File: src/rtl/datapath_pkg.sv
// Shared types and constants for the datapath receive-side blocks.
package datapath_pkg;

    localparam int unsigned DATA_W      = 32;
    localparam int unsigned WORD_W      = 64;
    localparam int unsigned FCNT_W      = 26;
    localparam int unsigned PH_W        = 3;
    localparam int unsigned ANT_W       = 2;
    localparam int unsigned ERR_CNT_W   = 16;
    localparam int unsigned ERR_SUM_W   = ERR_CNT_W + 1;
    localparam int unsigned FRAME_CNT_W = 32;

    localparam logic [FCNT_W-1:0] FRAM_MAX_NR  = 26'd4915199;
    localparam logic [FCNT_W-1:0] FRAM_MAX_LTE = 26'd2457599;

    localparam int unsigned XANT_PERIOD_NR  = 4;
    localparam int unsigned XANT_PERIOD_LTE = 8;

    typedef enum logic [1:0] {
        HUNT   = 2'd0,
        SYNC   = 2'd1,
        LOCKED = 2'd2
    } fram_state_e;

    // Antenna-group length in cycles for the selected radio mode.
    function automatic int unsigned xant_period(input bit is_lte);
        return is_lte ? XANT_PERIOD_LTE : XANT_PERIOD_NR;
    endfunction

endpackage

File: src/rtl/datapath_xant_demux_if.sv
// Interleaved 32-bit antenna stream from the delay stage into the demux.
interface datapath_xant_demux_if;
    import datapath_pkg::*;

    logic              i_fram_hd;
    logic              i_xant_hd;
    logic [DATA_W-1:0] i_data;

    modport master (output i_fram_hd, output i_xant_hd, output i_data);
    modport slave  (input  i_fram_hd, input  i_xant_hd, input  i_data);

endinterface

File: src/rtl/datapath_fram_check.sv
// Frame-period tracker: owns the frame counter, the HUNT/SYNC/LOCKED
// machine and the frame-error pulse.
// Optional DATAPATH_XANT_DEMUX_STATS_EN adds a good-frame counter for debug.
module datapath_fram_check
    import datapath_pkg::*;
#(
    parameter logic [FCNT_W-1:0] FRAM_MAX = FRAM_MAX_NR
) (
    input  logic        clk,
    input  logic        rst,
    input  logic        i_fram_hd,
    output fram_state_e o_state,
    output logic        o_locked,
    output logic        o_err_fram
);

    fram_state_e       state_q, state_d;
    logic [FCNT_W-1:0] fcnt_q, fcnt_d;
    logic              err_fram_q, err_fram_d;
    logic              locked_q;
    logic              fcnt_full;

    assign fcnt_full = (fcnt_q == FRAM_MAX);

    // Cycles since the last frame header, saturating.
    always_comb begin
        fcnt_d = fcnt_q;
        if (i_fram_hd) begin
            fcnt_d = '0;
        end else if (fcnt_q != '1) begin
            fcnt_d = fcnt_q + FCNT_W'(1);
        end
    end

    // Next-state and frame-error decision.
    always_comb begin
        state_d    = state_q;
        err_fram_d = 1'b0;
        case (state_q)
            HUNT: begin
                if (i_fram_hd) begin
                    state_d = SYNC;
                end
            end
            SYNC: begin
                if (i_fram_hd) begin
                    if (fcnt_full) begin
                        state_d = LOCKED;
                    end else begin
                        err_fram_d = 1'b1;
                    end
                end else if (fcnt_full) begin
                    state_d    = HUNT;
                    err_fram_d = 1'b1;
                end
            end
            LOCKED: begin
                if (i_fram_hd) begin
                    if (!fcnt_full) begin
                        state_d    = SYNC;
                        err_fram_d = 1'b1;
                    end
                end else if (fcnt_full) begin
                    state_d    = HUNT;
                    err_fram_d = 1'b1;
                end
            end
            default: begin
                state_d = HUNT;
            end
        endcase
    end

    // State, counter and registered status outputs.
    always_ff @(posedge clk) begin
        if (rst) begin
            state_q    <= HUNT;
            fcnt_q     <= '0;
            err_fram_q <= 1'b0;
            locked_q   <= 1'b0;
        end else begin
            state_q    <= state_d;
            fcnt_q     <= fcnt_d;
            err_fram_q <= err_fram_d;
            locked_q   <= (state_d == LOCKED);
        end
    end

`ifdef DATAPATH_XANT_DEMUX_STATS_EN
    logic [FRAME_CNT_W-1:0] frame_cnt_q;

    // Good headers seen while locked, for the debug probe.
    always_ff @(posedge clk) begin
        if (rst) begin
            frame_cnt_q <= '0;
        end else if ((state_q == LOCKED) && i_fram_hd && fcnt_full) begin
            frame_cnt_q <= frame_cnt_q + FRAME_CNT_W'(1);
        end
    end
`endif

    assign o_state    = state_q;
    assign o_locked   = locked_q;
    assign o_err_fram = err_fram_q;

endmodule

File: src/rtl/datapath_xant_demux.sv
// Receive-side antenna demux: re-packs 32-bit halves into 64-bit per-antenna
// words, checks antenna-group alignment and reports frame lock.
// Optional DATAPATH_XANT_DEMUX_STATS_EN enables the saturating error count.
module datapath_xant_demux
    import datapath_pkg::*;
#(
    parameter string             MODE     = "NR",
    parameter logic [FCNT_W-1:0] FRAM_MAX = FRAM_MAX_NR
) (
    input  logic                 clk,
    input  logic                 rst,
    datapath_xant_demux_if.slave rx,
    output logic                 o_fram_hd,
    output logic                 o_valid,
    output logic [ANT_W-1:0]     o_ant_idx,
    output logic [WORD_W-1:0]    o_data,
    output logic                 o_locked,
    output logic                 o_err_xant,
    output logic                 o_err_fram,
    output logic [ERR_CNT_W-1:0] o_err_cnt
);

    localparam bit              IS_LTE  = (MODE == "LTE");
    localparam int unsigned     PERIOD  = xant_period(IS_LTE);
    localparam logic [PH_W-1:0] PH_LAST = PH_W'(PERIOD - 1);
    localparam logic [PH_W-1:0] PH_ANT0 = PH_W'(1);

    fram_state_e       state;
    logic              hunting;

    logic [PH_W-1:0]   ph_q, ph_d;
    logic [DATA_W-1:0] lo_q;
    logic              fhd_pend_q, fhd_pend_d;
    logic              valid_q, valid_d;
    logic              fram_hd_q, fram_hd_d;
    logic [ANT_W-1:0]  ant_idx_q, ant_idx_d;
    logic [WORD_W-1:0] data_q, data_d;
    logic              err_xant_q, err_xant_d;

    datapath_fram_check #(
        .FRAM_MAX (FRAM_MAX)
    ) u_fram_check (
        .clk        (clk),
        .rst        (rst),
        .i_fram_hd  (rx.i_fram_hd),
        .o_state    (state),
        .o_locked   (o_locked),
        .o_err_fram (o_err_fram)
    );

    assign hunting = (state == HUNT);

    // Group phase: a frame header restarts it, otherwise wraps at PERIOD.
    always_comb begin
        ph_d = ph_q + PH_W'(1);
        if (rx.i_fram_hd || (ph_q == PH_LAST)) begin
            ph_d = '0;
        end
    end

    // Pairing of halves into words, frame-start marker and alignment check.
    always_comb begin
        valid_d    = 1'b0;
        fram_hd_d  = 1'b0;
        ant_idx_d  = ant_idx_q;
        data_d     = data_q;
        fhd_pend_d = fhd_pend_q;
        err_xant_d = !hunting && (rx.i_xant_hd != (ph_q == PH_LAST));

        if (ph_q[0]) begin
            data_d    = {rx.i_data, lo_q};
            ant_idx_d = ph_q[2:1];
            valid_d   = !hunting;
            fram_hd_d = !hunting && fhd_pend_q && (ph_q == PH_ANT0);
        end

        // Marker waits for the first antenna-0 word after a header.
        if (rx.i_fram_hd) begin
            fhd_pend_d = 1'b1;
        end else if (ph_q == PH_ANT0) begin
            fhd_pend_d = 1'b0;
        end
    end

    // Datapath and output registers.
    always_ff @(posedge clk) begin
        if (rst) begin
            ph_q       <= '0;
            lo_q       <= '0;
            fhd_pend_q <= 1'b0;
            valid_q    <= 1'b0;
            fram_hd_q  <= 1'b0;
            ant_idx_q  <= '0;
            data_q     <= '0;
            err_xant_q <= 1'b0;
        end else begin
            ph_q       <= ph_d;
            fhd_pend_q <= fhd_pend_d;
            valid_q    <= valid_d;
            fram_hd_q  <= fram_hd_d;
            ant_idx_q  <= ant_idx_d;
            data_q     <= data_d;
            err_xant_q <= err_xant_d;
            if (!ph_q[0]) begin
                lo_q <= rx.i_data;
            end
        end
    end

`ifdef DATAPATH_XANT_DEMUX_STATS_EN
    logic [ERR_CNT_W-1:0] err_cnt_q, err_cnt_d;
    logic [ERR_SUM_W-1:0] err_sum;

    // Adds this cycle's error pulses, saturating at all-ones.
    always_comb begin
        err_sum   = ERR_SUM_W'(err_cnt_q) + ERR_SUM_W'(err_xant_q) + ERR_SUM_W'(o_err_fram);
        err_cnt_d = err_sum[ERR_CNT_W] ? '1 : err_sum[ERR_CNT_W-1:0];
    end

    // Error count register.
    always_ff @(posedge clk) begin
        if (rst) begin
            err_cnt_q <= '0;
        end else begin
            err_cnt_q <= err_cnt_d;
        end
    end

    assign o_err_cnt = err_cnt_q;
`else
    assign o_err_cnt = '0;
`endif

    assign o_fram_hd  = fram_hd_q;
    assign o_valid    = valid_q;
    assign o_ant_idx  = ant_idx_q;
    assign o_data     = data_q;
    assign o_err_xant = err_xant_q;

endmodule

File: src/flat_wrapper.sv
// flat-port wrapper written by rule: the top's interface ports become plain ports
module datapath_xant_demux_flat import datapath_pkg::*;
#(
    parameter string             MODE     = "  ",
    parameter logic [FCNT_W-1:0] FRAM_MAX = FRAM_MAX_NR
)
  (clk, rst, o_fram_hd, o_valid, o_ant_idx, o_data, o_locked, o_err_xant, o_err_fram, o_err_cnt, rx_i_fram_hd, rx_i_xant_hd, rx_i_data);
  datapath_xant_demux_if rx_i ();
  input  logic clk;
  input  logic rst;
  output logic o_fram_hd;
  output logic o_valid;
  output logic [ANT_W-1:0] o_ant_idx;
  output logic [WORD_W-1:0] o_data;
  output logic o_locked;
  output logic o_err_xant;
  output logic o_err_fram;
  output logic [ERR_CNT_W-1:0] o_err_cnt;
  input wire logic [$bits(rx_i.i_fram_hd)-1:0] rx_i_fram_hd;
  input wire logic [$bits(rx_i.i_xant_hd)-1:0] rx_i_xant_hd;
  input wire logic [$bits(rx_i.i_data)-1:0] rx_i_data;
  assign rx_i.i_fram_hd = rx_i_fram_hd;
  assign rx_i.i_xant_hd = rx_i_xant_hd;
  assign rx_i.i_data = rx_i_data;
  datapath_xant_demux #(.MODE(MODE), .FRAM_MAX(FRAM_MAX)) u_core (.clk(clk), .rst(rst), .rx(rx_i), .o_fram_hd(o_fram_hd), .o_valid(o_valid), .o_ant_idx(o_ant_idx), .o_data(o_data), .o_locked(o_locked), .o_err_xant(o_err_xant), .o_err_fram(o_err_fram), .o_err_cnt(o_err_cnt));
endmodule
File: config.mk
export PLATFORM = ihp-sg13g2
export DESIGN_NAME = datapath_xant_demux_flat
export DESIGN_NICKNAME = d
export VERILOG_FILES = /design/src/rtl/datapath_pkg.sv /design/src/rtl/datapath_xant_demux_if.sv /design/src/rtl/datapath_fram_check.sv /design/src/rtl/datapath_xant_demux.sv /design/src/flat_wrapper.sv
export SDC_FILE = /design/constraint.sdc
export NUM_CORES = 1
export LEC_CHECK = 0
export ABC_AREA = 1
export BUFFER_PORTS_ARGS = -buffer_cell sg13g2_buf_2
export CAP_MARGIN = 10
export CORE_UTILIZATION = 31
export DETAILED_ROUTE_END_ITERATION = 10
export GPL_ROUTABILITY_DRIVEN = 0
export HOLD_SLACK_MARGIN = 0.1
export MAX_ROUTING_LAYER = Metal4
export SLEW_MARGIN = 10
export SYNTH_ARGS = -nofsm -noshare
export SYNTH_HDL_FRONTEND = slang
export SYNTH_SLANG_ARGS = --single-unit
File: constraint.sdc
create_clock -name clk -period 1.5 [get_ports clk]
set_input_delay 0.3 -clock clk [delete_from_list [all_inputs] [get_ports clk]]
set_output_delay 0.3 -clock clk [all_outputs]
set_load 0.01 [all_outputs]
-- After elaboration in Yosys (flattened, before gate mapping)
Index checks and enable logic that the tools add are counted.
- register bits: 135
- input bits: 36
- output and inout bits: 87
- logic and storage cells: 48
- $add $sub $neg: 2
- eq/ne operators: 8
- muxes and demuxes: 12
- bitwise gates (word level): 2
- reductions and logical operators: 12
- operators by type and width (operator ; count):
    adder 26 x 1 -> 26 bit, second input constant ; 1
    == test 26 x 23 -> 1 bit, second input constant ; 1
    != test 26 bit, second input constant ; 1
    2-to-1 mux 2 bit ; 6
    OR reduction 2 bit ; 5
    one-hot mux 2 bit (3 select lines) ; 1
    2-to-1 mux 1 bit ; 5
    == test 2 bit, second input constant ; 2
    adder 3 x 1 -> 3 bit, second input constant ; 1
    == test 3 x 1 -> 1 bit, second input constant ; 1
    == test 3 x 2 -> 1 bit, second input constant ; 1
    logical AND 1 bit ; 3
    == test 2 x 1 -> 1 bit, second input constant ; 1
    zero test 2 bit ; 1
    NOT 1 bit ; 2
    nonzero test 2 bit ; 1
    zero test 1 bit ; 1
    logical OR 1 bit ; 1
    != test 1 bit ; 1

-- Depth between registers and ports, before layout
Gate-level depths: netlist of the first run.
- depth after elaboration: 5
- depth in mapped cells: 12
- depth with buffers taken out: 10

-- Modules after synthesis
From an unflattened synthesis of the first run, not the netlist that was laid out.
- cell total of the unflattened synthesis: 600
- area, all modules: 10690.4 sq um
- by module, submodules not included (module ; instances ; cells each ; area an instance (sq um) ; sequential area each (sq um)):
    datapath_xant_demux ; 1 ; 438 ; 8021.5 ; 5143.8
    datapath_fram_check ; 1 ; 162 ; 2669.0 ; 1420.7

-- Least setup slack after synthesis of the first run
No wires, ideal clock.
- path kind: register to register
- from: register u_core.u_fram_check.fcnt_q[0]
- to: register u_core.u_fram_check.fcnt_q[4]
- arrival time: 1.336 ns
- required time: 1.378 ns
- path slack: 0.042 ns
- stages on the path, launching flop included: 13
- clock period less this slack: 1.458 ns
- cell sequence: dfrbpq_1 > nand2_2 > nor2_2 > nand4_1 > nor3_2 > nand4_1 > nor3_2 > nand4_1 > buf_4 > buf_16 > nand2_2 > nand2_1 > a21oi_2
- cells in the longest elaborated chain, start to end: 1
- RTL lines (what ; RTL line ; source):
    start, declared ; datapath_fram_check.sv:18 ; logic [FCNT_W-1:0] fcnt_q, fcnt_d;
    start signal, assigned ; datapath_fram_check.sv:83 ; fcnt_q <= fcnt_d;
    adder 26 x 1 -> 26 bit or != test 26 bit (tied branches) ; datapath_fram_check.sv:31, datapath_fram_check.sv:30 ;
Parallel ways exist; a longest one is shown, timed or not.
A chain may end at the register's enable or synchronous reset.

-- Worst setup path after layout of the first run
- from: register u_core.u_fram_check.fcnt_q[1]
- to: register u_core.u_fram_check.fcnt_q[6]
Same word-level chain as after synthesis.

==> flow_summary.json, run 1 <==
{
  "overflow": 0,
  "placedInstanceArea_um2": 12700,
  "worst_pin_slew_ps": 203,
  "yosysSeqAreaShare_pct": 61.7,
  "setup_ws_ps": 11.5,
  "antenna_left": 0,
  "h-tree-depth": 5,
  "r2r-end": "u_core.u_fram_check.fcnt_q[6]",
  "timing.slew.headroom_pct": 91.9,
  "drt_iter0_drc": 151,
  "io_buffers": 106,
  "ios": 123,
  "cp_data_arrival_time_ps": 1730,
  "diodes": 0,
  "synthDistinctLibCells": 28,
  "crit_path_start_kind": "flop",
  "grtUsageTotal_pct": 8.20,
  "fin_crit_ps": 1490,
  "dp.final_hpwl_um": 15900,
  "routedWlPerCell_um": 21.5,
  "rr_startpoint": "u_core.u_fram_check.fcnt_q[1]",
  "r2r_slack_ps": 10,
  "vias": 4776,
  "p_per_area_nw_per_um2": 669,
  "violations": "fanout limit",
  "max_cap_viol_count": 0,
  "power_frac_clock_pct": 44.9,
  "final_common_cell": "tiehi",
  "worstHoldPathCells": 3,
  "dp.cells": 888,
  "dieArea_um2": 48500,
  "syn-cell-area_um2": 10600,
  "ctsLongestPathBuffers": 3,
  "place_ws_ps": -73.0,
  "antenna_found_initial": 0,
  "syn2layout_area_growth_pct": 39.8,
  "internal-power_mw": 8.36,
  "highest_layer": "Metal4",
  "critPathRequiredTime_ps": 1750,
  "holdCritPathClass": "input pin to flop",
  "ys_warn_count": 1,
  "core.rowCount": 48,
  "ys_ff_latch": 134,
  "vdd_drop_max_mv": 20.0,
  "layout_common_cells": "tiehi, dfrbpq_1, nand2_1, buf_2, a21oi_1",
  "seqPwrFrac_pct": 50.7,
  "worstPathMaxFanout": 7,
  "fp.dieH_um": 220,
  "leakage_nw": 1250,
  "finalWirelength_um": 21100,
  "finalCritPeriodShare_pct": 99.2,
  "finClkSkew_ps": 10.8,
  "synthFlopType": "dfrbpq_1",
  "postSynthCellCount": 620,
  "p_switching_mw": 1.60,
  "hold_path.startpoint": "rx_i_data[29]",
  "cts_tree": "built",
  "worst_path_max_delay_cell": "dfrbpq_2",
  "fin_nets": 1015,
  "cp_top_family": "simple AND/OR/NAND/NOR gates",
  "firstDrtPassIters": 4,
  "fin_area_um2": 14900,
  "outcome": "finished, violations left",
  "cts_sinks": 134,
  "wl_metal3_um": 9010,
  "grt_pass1_vias": 5137,
  "drc_errors": 0,
  "tapCellCount": 0,
  "ctsRootBufferMaster": "buf_8",
  "grt_pass1_wl_um": 33000,
  "drive_above_1_share_pct": 21.3,
  "postSynthAreaPerCell_um2": 17.2,
  "comb_power_share_pct": 4.4,
  "post_drt_via_cell_ratio": 4.86,
  "path_buf_inv": 3,
  "maxSlewViolCount": 0,
  "synth_top_cell_area_share_pct": 61.7,
  "fp.coreArea_um2": 33500,
  "whs_endpoint": "u_core.o_data[61]",
  "setup_viol": 0,
  "cts-buffers-inserted": 49,
  "wl_metal2_um": 12000,
  "grt_max_degree": 17,
  "cp_common_cell": "nand4_1",
  "hold_slack_ps": 116,
  "crit_type": "flop to flop",
  "path_cells": "nand2_2 > nor2_2 > nand4_1 > nor3_2 > nand4_1 > nor3_2 > nand4_1 > buf_2 > buf_8 > nand3_1 > buf_1 > a21oi_2",
  "yosys.area.top_type": "dfrbpq_1",
  "finalHoldViolCount": 0,
  "initial_core_util_pct": 31.8,
  "cts.clk_slew.worst_paths_ps": 30,
  "clkLatencyLatePin_ps": 370,
  "wl_metal4_um": 162,
  "endpoint_kind": "flop",
  "fp.dieW_um": 220,
  "rsz0062_at_grt": "true",
  "r2r_cells": 12,
  "max_clock_freq_mhz": 672,
  "final_util_pct": 44.4,
  "synth.area.top_cells": "dfrbpq_1, a21oi_1, nand2_1",
  "setup_tns_ps": 0,
  "switching_share_pct": 16.0,
  "slowest_delay_ps": 190,
  "fanout_violations": 1,
  "design_power_total_mw": 9.95,
  "final_cells": 983
}
-- cell usage after synthesis, drive strengths merged (3+ instances only) --
cell    number
a21oi      126
buf         53
dfrbpq     134
inv         67
nand2      133
nand2b       3
nand3       10
nand4        6
nor2        23
nor3        10
nor4         3
o21ai       36
xnor2        9
-- routing by layer --
metal	GRT usage [%]	vias to the layer above
Metal2	14.7	2073
Metal4	0.0363	0
Metal5	-	-
Metal3	9.52	26
Metal1	-	2677
-- tightest hold or removal path, stage by stage --
cell and delay, ps:
buf_2 70, inv_1 30, a21oi_1 50
-- state kept, by name (all words and copies together), names as in the netlist --
name                            flops
u_core.fhd_pend_q                   1
u_core.lo_q                        32
u_core.o_ant_idx                    2
u_core.o_data                      64
u_core.o_err_xant                   1
u_core.o_fram_hd                    1
u_core.o_valid                      1
u_core.ph_q                         3
u_core.u_fram_check.fcnt_q         26
u_core.u_fram_check.o_err_fram      1
u_core.u_fram_check.o_state         2
-- power by group through the flow --
stage               Sequential [mW]  Combinational (mW)  Clock [mW]
global placement               5.08               0.387           0
finish                         5.05               0.436        4.47
global route                   5.06               0.497        4.72
CTS                            5.05               0.436        4.53
floorplan                      5.09               0.204           0
detailed placement             5.09               0.395           0
-- how the worst max path moves through the flow --
| stage | startpoint | to | cells past startpoint |
|---|---|---|---|
| final | u_core.u_fram_check.fcnt_q[1] | u_core.u_fram_check.fcnt_q[6] | 12 |
| after global routing | u_core.u_fram_check.fcnt_q[0] | u_core.u_fram_check.fcnt_q[5] | 12 |
| after CTS | u_core.u_fram_check.fcnt_q[0] | u_core.u_fram_check.fcnt_q[5] | 12 |
| after detailed placement | u_core.u_fram_check.fcnt_q[5] | u_core.u_fram_check.fcnt_q[7] | 11 |
| after global placement | u_core.u_fram_check.fcnt_q[3] | u_core.u_fram_check.fcnt_q[7] | 11 |
| after floorplan | u_core.u_fram_check.fcnt_q[0] | u_core.u_fram_check.fcnt_q[4] | 12 |
-- final cells by class --
cell class                 instances  area, µm²
clock buffer                      49       1500
clock inverter                     6       32.7
fill                            2028      18700
inverter                          67        365
multi-input combinational        364       3270
sequential                       134       6570
tie                              150       1090
timing repair buffer             213       2050
-- repair_timing --
action	CTS	global route
pin swaps	5	8
setup buffers	11	7
hold buffers	24	0
endpoints found under the setup margin	13	26
endpoints found under the hold margin	38	0
gates resized for setup	14	14
-- cells by family after synthesis --
| family | count (synthesis) | synth area share (%) |
|---|---|---|
| AND/OR/NAND/NOR | 191 | 14.6 |
| AO/OA/AOI/OAI | 163 | 14.1 |
| flip-flops | 134 | 61.7 |
| buffers and inverters | 120 | 8.06 |
| XOR/XNOR | 10 | 1.36 |
| other | 2 | 0.136 |
Power figures use the tool's default switching activity.
==> inputs of run 2 (changes only) <==
- clock period: 1.5 -> 1.55 ns (I/O delays scaled with it)
==> run 2 against run 1 <==
The flow still finishes with violations (fanout limit). Global-route usage shrank 0.22 points. Wire length shrank 0.59%. Clock power shrank 3%. Total power shrank 3.1%. Worst setup slack gained 1.2 ps. Core utilization shrank 0.18 points. Clock skew grew 3.6 ps. Highest routed layer unchanged.
==> flow_summary.json, run 2 (synthesized netlist as in run 1, its figures left out) <==
{
  "outcome": "finished, violations left",
  "violations": "fanout limit",
  "fin_nets": 1013,
  "fin_crit_ps": 1540,
  "max_cap_viol_count": 0,
  "cts_sinks": 134,
  "cts-buffers-inserted": 49,
  "finalCritPeriodShare_pct": 99.2,
  "cts_tree": "built",
  "multiInputGateArea_um2": 3290,
  "dp.final_hpwl_um": 15800,
  "endpoint": "u_core.u_fram_check.fcnt_q[22]",
  "clkLatencyLatePin_ps": 370,
  "overflow": 0,
  "drc_errors": 0,
  "leakage_nw": 1260,
  "fanout_violations": 1,
  "ctsLongestPathBuffers": 3,
  "seq_area_um2": 6570,
  "hold_slack_ps": 121,
  "worstPathMaxFanout": 5,
  "drive_above_1_share_pct": 21.4,
  "holdCritPathClass": "input pin to flop",
  "cp_data_arrival_time_ps": 1780,
  "critPathLaunch": "u_core.u_fram_check.fcnt_q[1]",
  "grt_pass1_wl_um": 32400,
  "dieArea_um2": 48500,
  "fp.dieW_um": 220,
  "vias": 4854,
  "diodes": 0,
  "finalHoldViolCount": 0,
  "tapCellCount": 0,
  "antenna_found_initial": 0,
  "antenna_left": 0,
  "cts.clk_slew.worst_paths_ps": 20,
  "core.rowCount": 48,
  "final_common_cell": "tiehi",
  "final_util_pct": 44.2,
  "r2r_cells": 12,
  "largest_reg_flops": 64,
  "syn2layout_area_growth_pct": 39.2,
  "fp.coreArea_um2": 33500,
  "design_power_total_mw": 9.64,
  "grt_max_degree": 17,
  "critPathRequiredTime_ps": 1790,
  "io_buffers": 106,
  "rr_startpoint": "u_core.u_fram_check.fcnt_q[1]",
  "grtUsageTotal_pct": 7.98,
  "ios": 123,
  "crit_path_start_kind": "flop",
  "max_clock_freq_mhz": 650,
  "setup_viol": 0,
  "ctsRootBufferMaster": "buf_8",
  "timing.slew.headroom_pct": 91.0,
  "r2r-end": "u_core.u_fram_check.fcnt_q[22]",
  "maxSlewViolCount": 0,
  "post_drt_via_cell_ratio": 4.95,
  "layout_common_cells": "tiehi, dfrbpq_1, nand2_1, a21oi_1, buf_2",
  "h-tree-depth": 5,
  "fp.dieH_um": 220,
  "fillers": 2017,
  "endpoint_kind": "flop",
  "rsz0062_at_grt": "true",
  "routedWlPerCell_um": 21.4,
  "finClkSkew_ps": 14.4,
  "r2r_slack_ps": 10,
  "p_per_area_nw_per_um2": 651,
  "hold_path.startpoint": "rx_i_data[6]",
  "grt_pass1_vias": 5119,
  "worst_pin_slew_ps": 226,
  "crit_type": "flop to flop",
  "finalWirelength_um": 21000,
  "initial_core_util_pct": 31.8,
  "drt_iter0_drc": 214,
  "vdd_drop_max_mv": 7.89,
  "firstDrtPassIters": 4
}
## run 2: changes by cell type in the layout (fill, tap and decap cells not counted), moves of 2 or more
cell / change
buf_2: -6
dfrbpq_1: +2
dfrbpq_2: -2
nor2_2: +3
buf_1: +11
nand2_2: +3
dlygate4sd3_1: -10
buf_8: +2
nand2_1: -3
nor2_1: -3
## run 2: power breakdown
| part | switching, mW | internal, mW | total, mW |
|---|---|---|---|
| clock network | 1.28 | 3.07 | 4.35 |
| registers | 0.0388 | 4.85 | 4.89 |
| logic | 0.246 | 0.156 | 0.402 |
| total | 1.57 | 8.07 | 9.64 |
## run 2: final cells by class
class / count / share of cell area, %
Sequential cell: 134 / 44.3
Multi-Input combinational cell: 364 / 22.2
Timing Repair Buffer: 211 / 13.3
Clock buffer: 49 / 10.2
Tie cell: 150 / 7.35
Inverter: 67 / 2.47
Clock inverter: 6 / 0.220
## run 2: per-stage QoR
| stage | worst slack [ps] | instances | instance area, µm² | setup TNS, ps |
|---|---|---|---|---|
| final | 12.7 | 981 | 14800 | 0 |
| after global routing | -88.8 | 981 | 14800 | -1410 |
| after global placement | 66.4 | 887 | 12700 | 0 |
| after detailed placement | -22.2 | 887 | 12700 | -46.6 |
| after floorplan | 91.9 | 768 | 11700 | 0 |
| after CTS | 2.54 | 971 | 14600 | 0 |
## run 2: worst max-delay path, stage by stage (launching register included)
cell and delay (ps):
dfrbpq_2 190, nand2_2 60, nor2_2 60, nand4_1 170, nor3_2 110, nand4_1 180
nor3_2 120, nand4_1 100, buf_2 140, buf_8 100, nand3_1 50, nand2_1 70
nor2_2 60
## run 2: repair_timing
| item | in CTS | in global routing |
|---|---|---|
| endpoints found under the setup margin | 8 | 25 |
| hold buffers | 12 | 2 |
| setup buffers | 17 | 13 |
| pin swaps | 0 | 11 |
| gates resized for setup | 2 | 32 |
| endpoints found under the hold margin | 19 | 2 |
## run 2: layer usage
| metal | share of wire [%] | wire, µm | track usage (%) |
|---|---|---|---|
| Metal2 | 56 | 11700 | 14.3 |
| Metal4 | 1.1 | 221 | 0 |
| Metal3 | 43 | 9030 | 9.26 |
| Metal5 | 0 | 0 | - |
## run 2: worst min-delay path by stage
stage                     cells past startpoint                end  slack [ps]
after detailed placement                      2   u_core.o_fram_hd         270
after global placement                        2   u_core.o_fram_hd         270
after CTS                                     3    u_core.lo_q[20]         100
final                                         3  u_core.o_data[38]         120
after floorplan                               2   u_core.o_fram_hd         250
after global routing                          3  u_core.o_data[42]         100
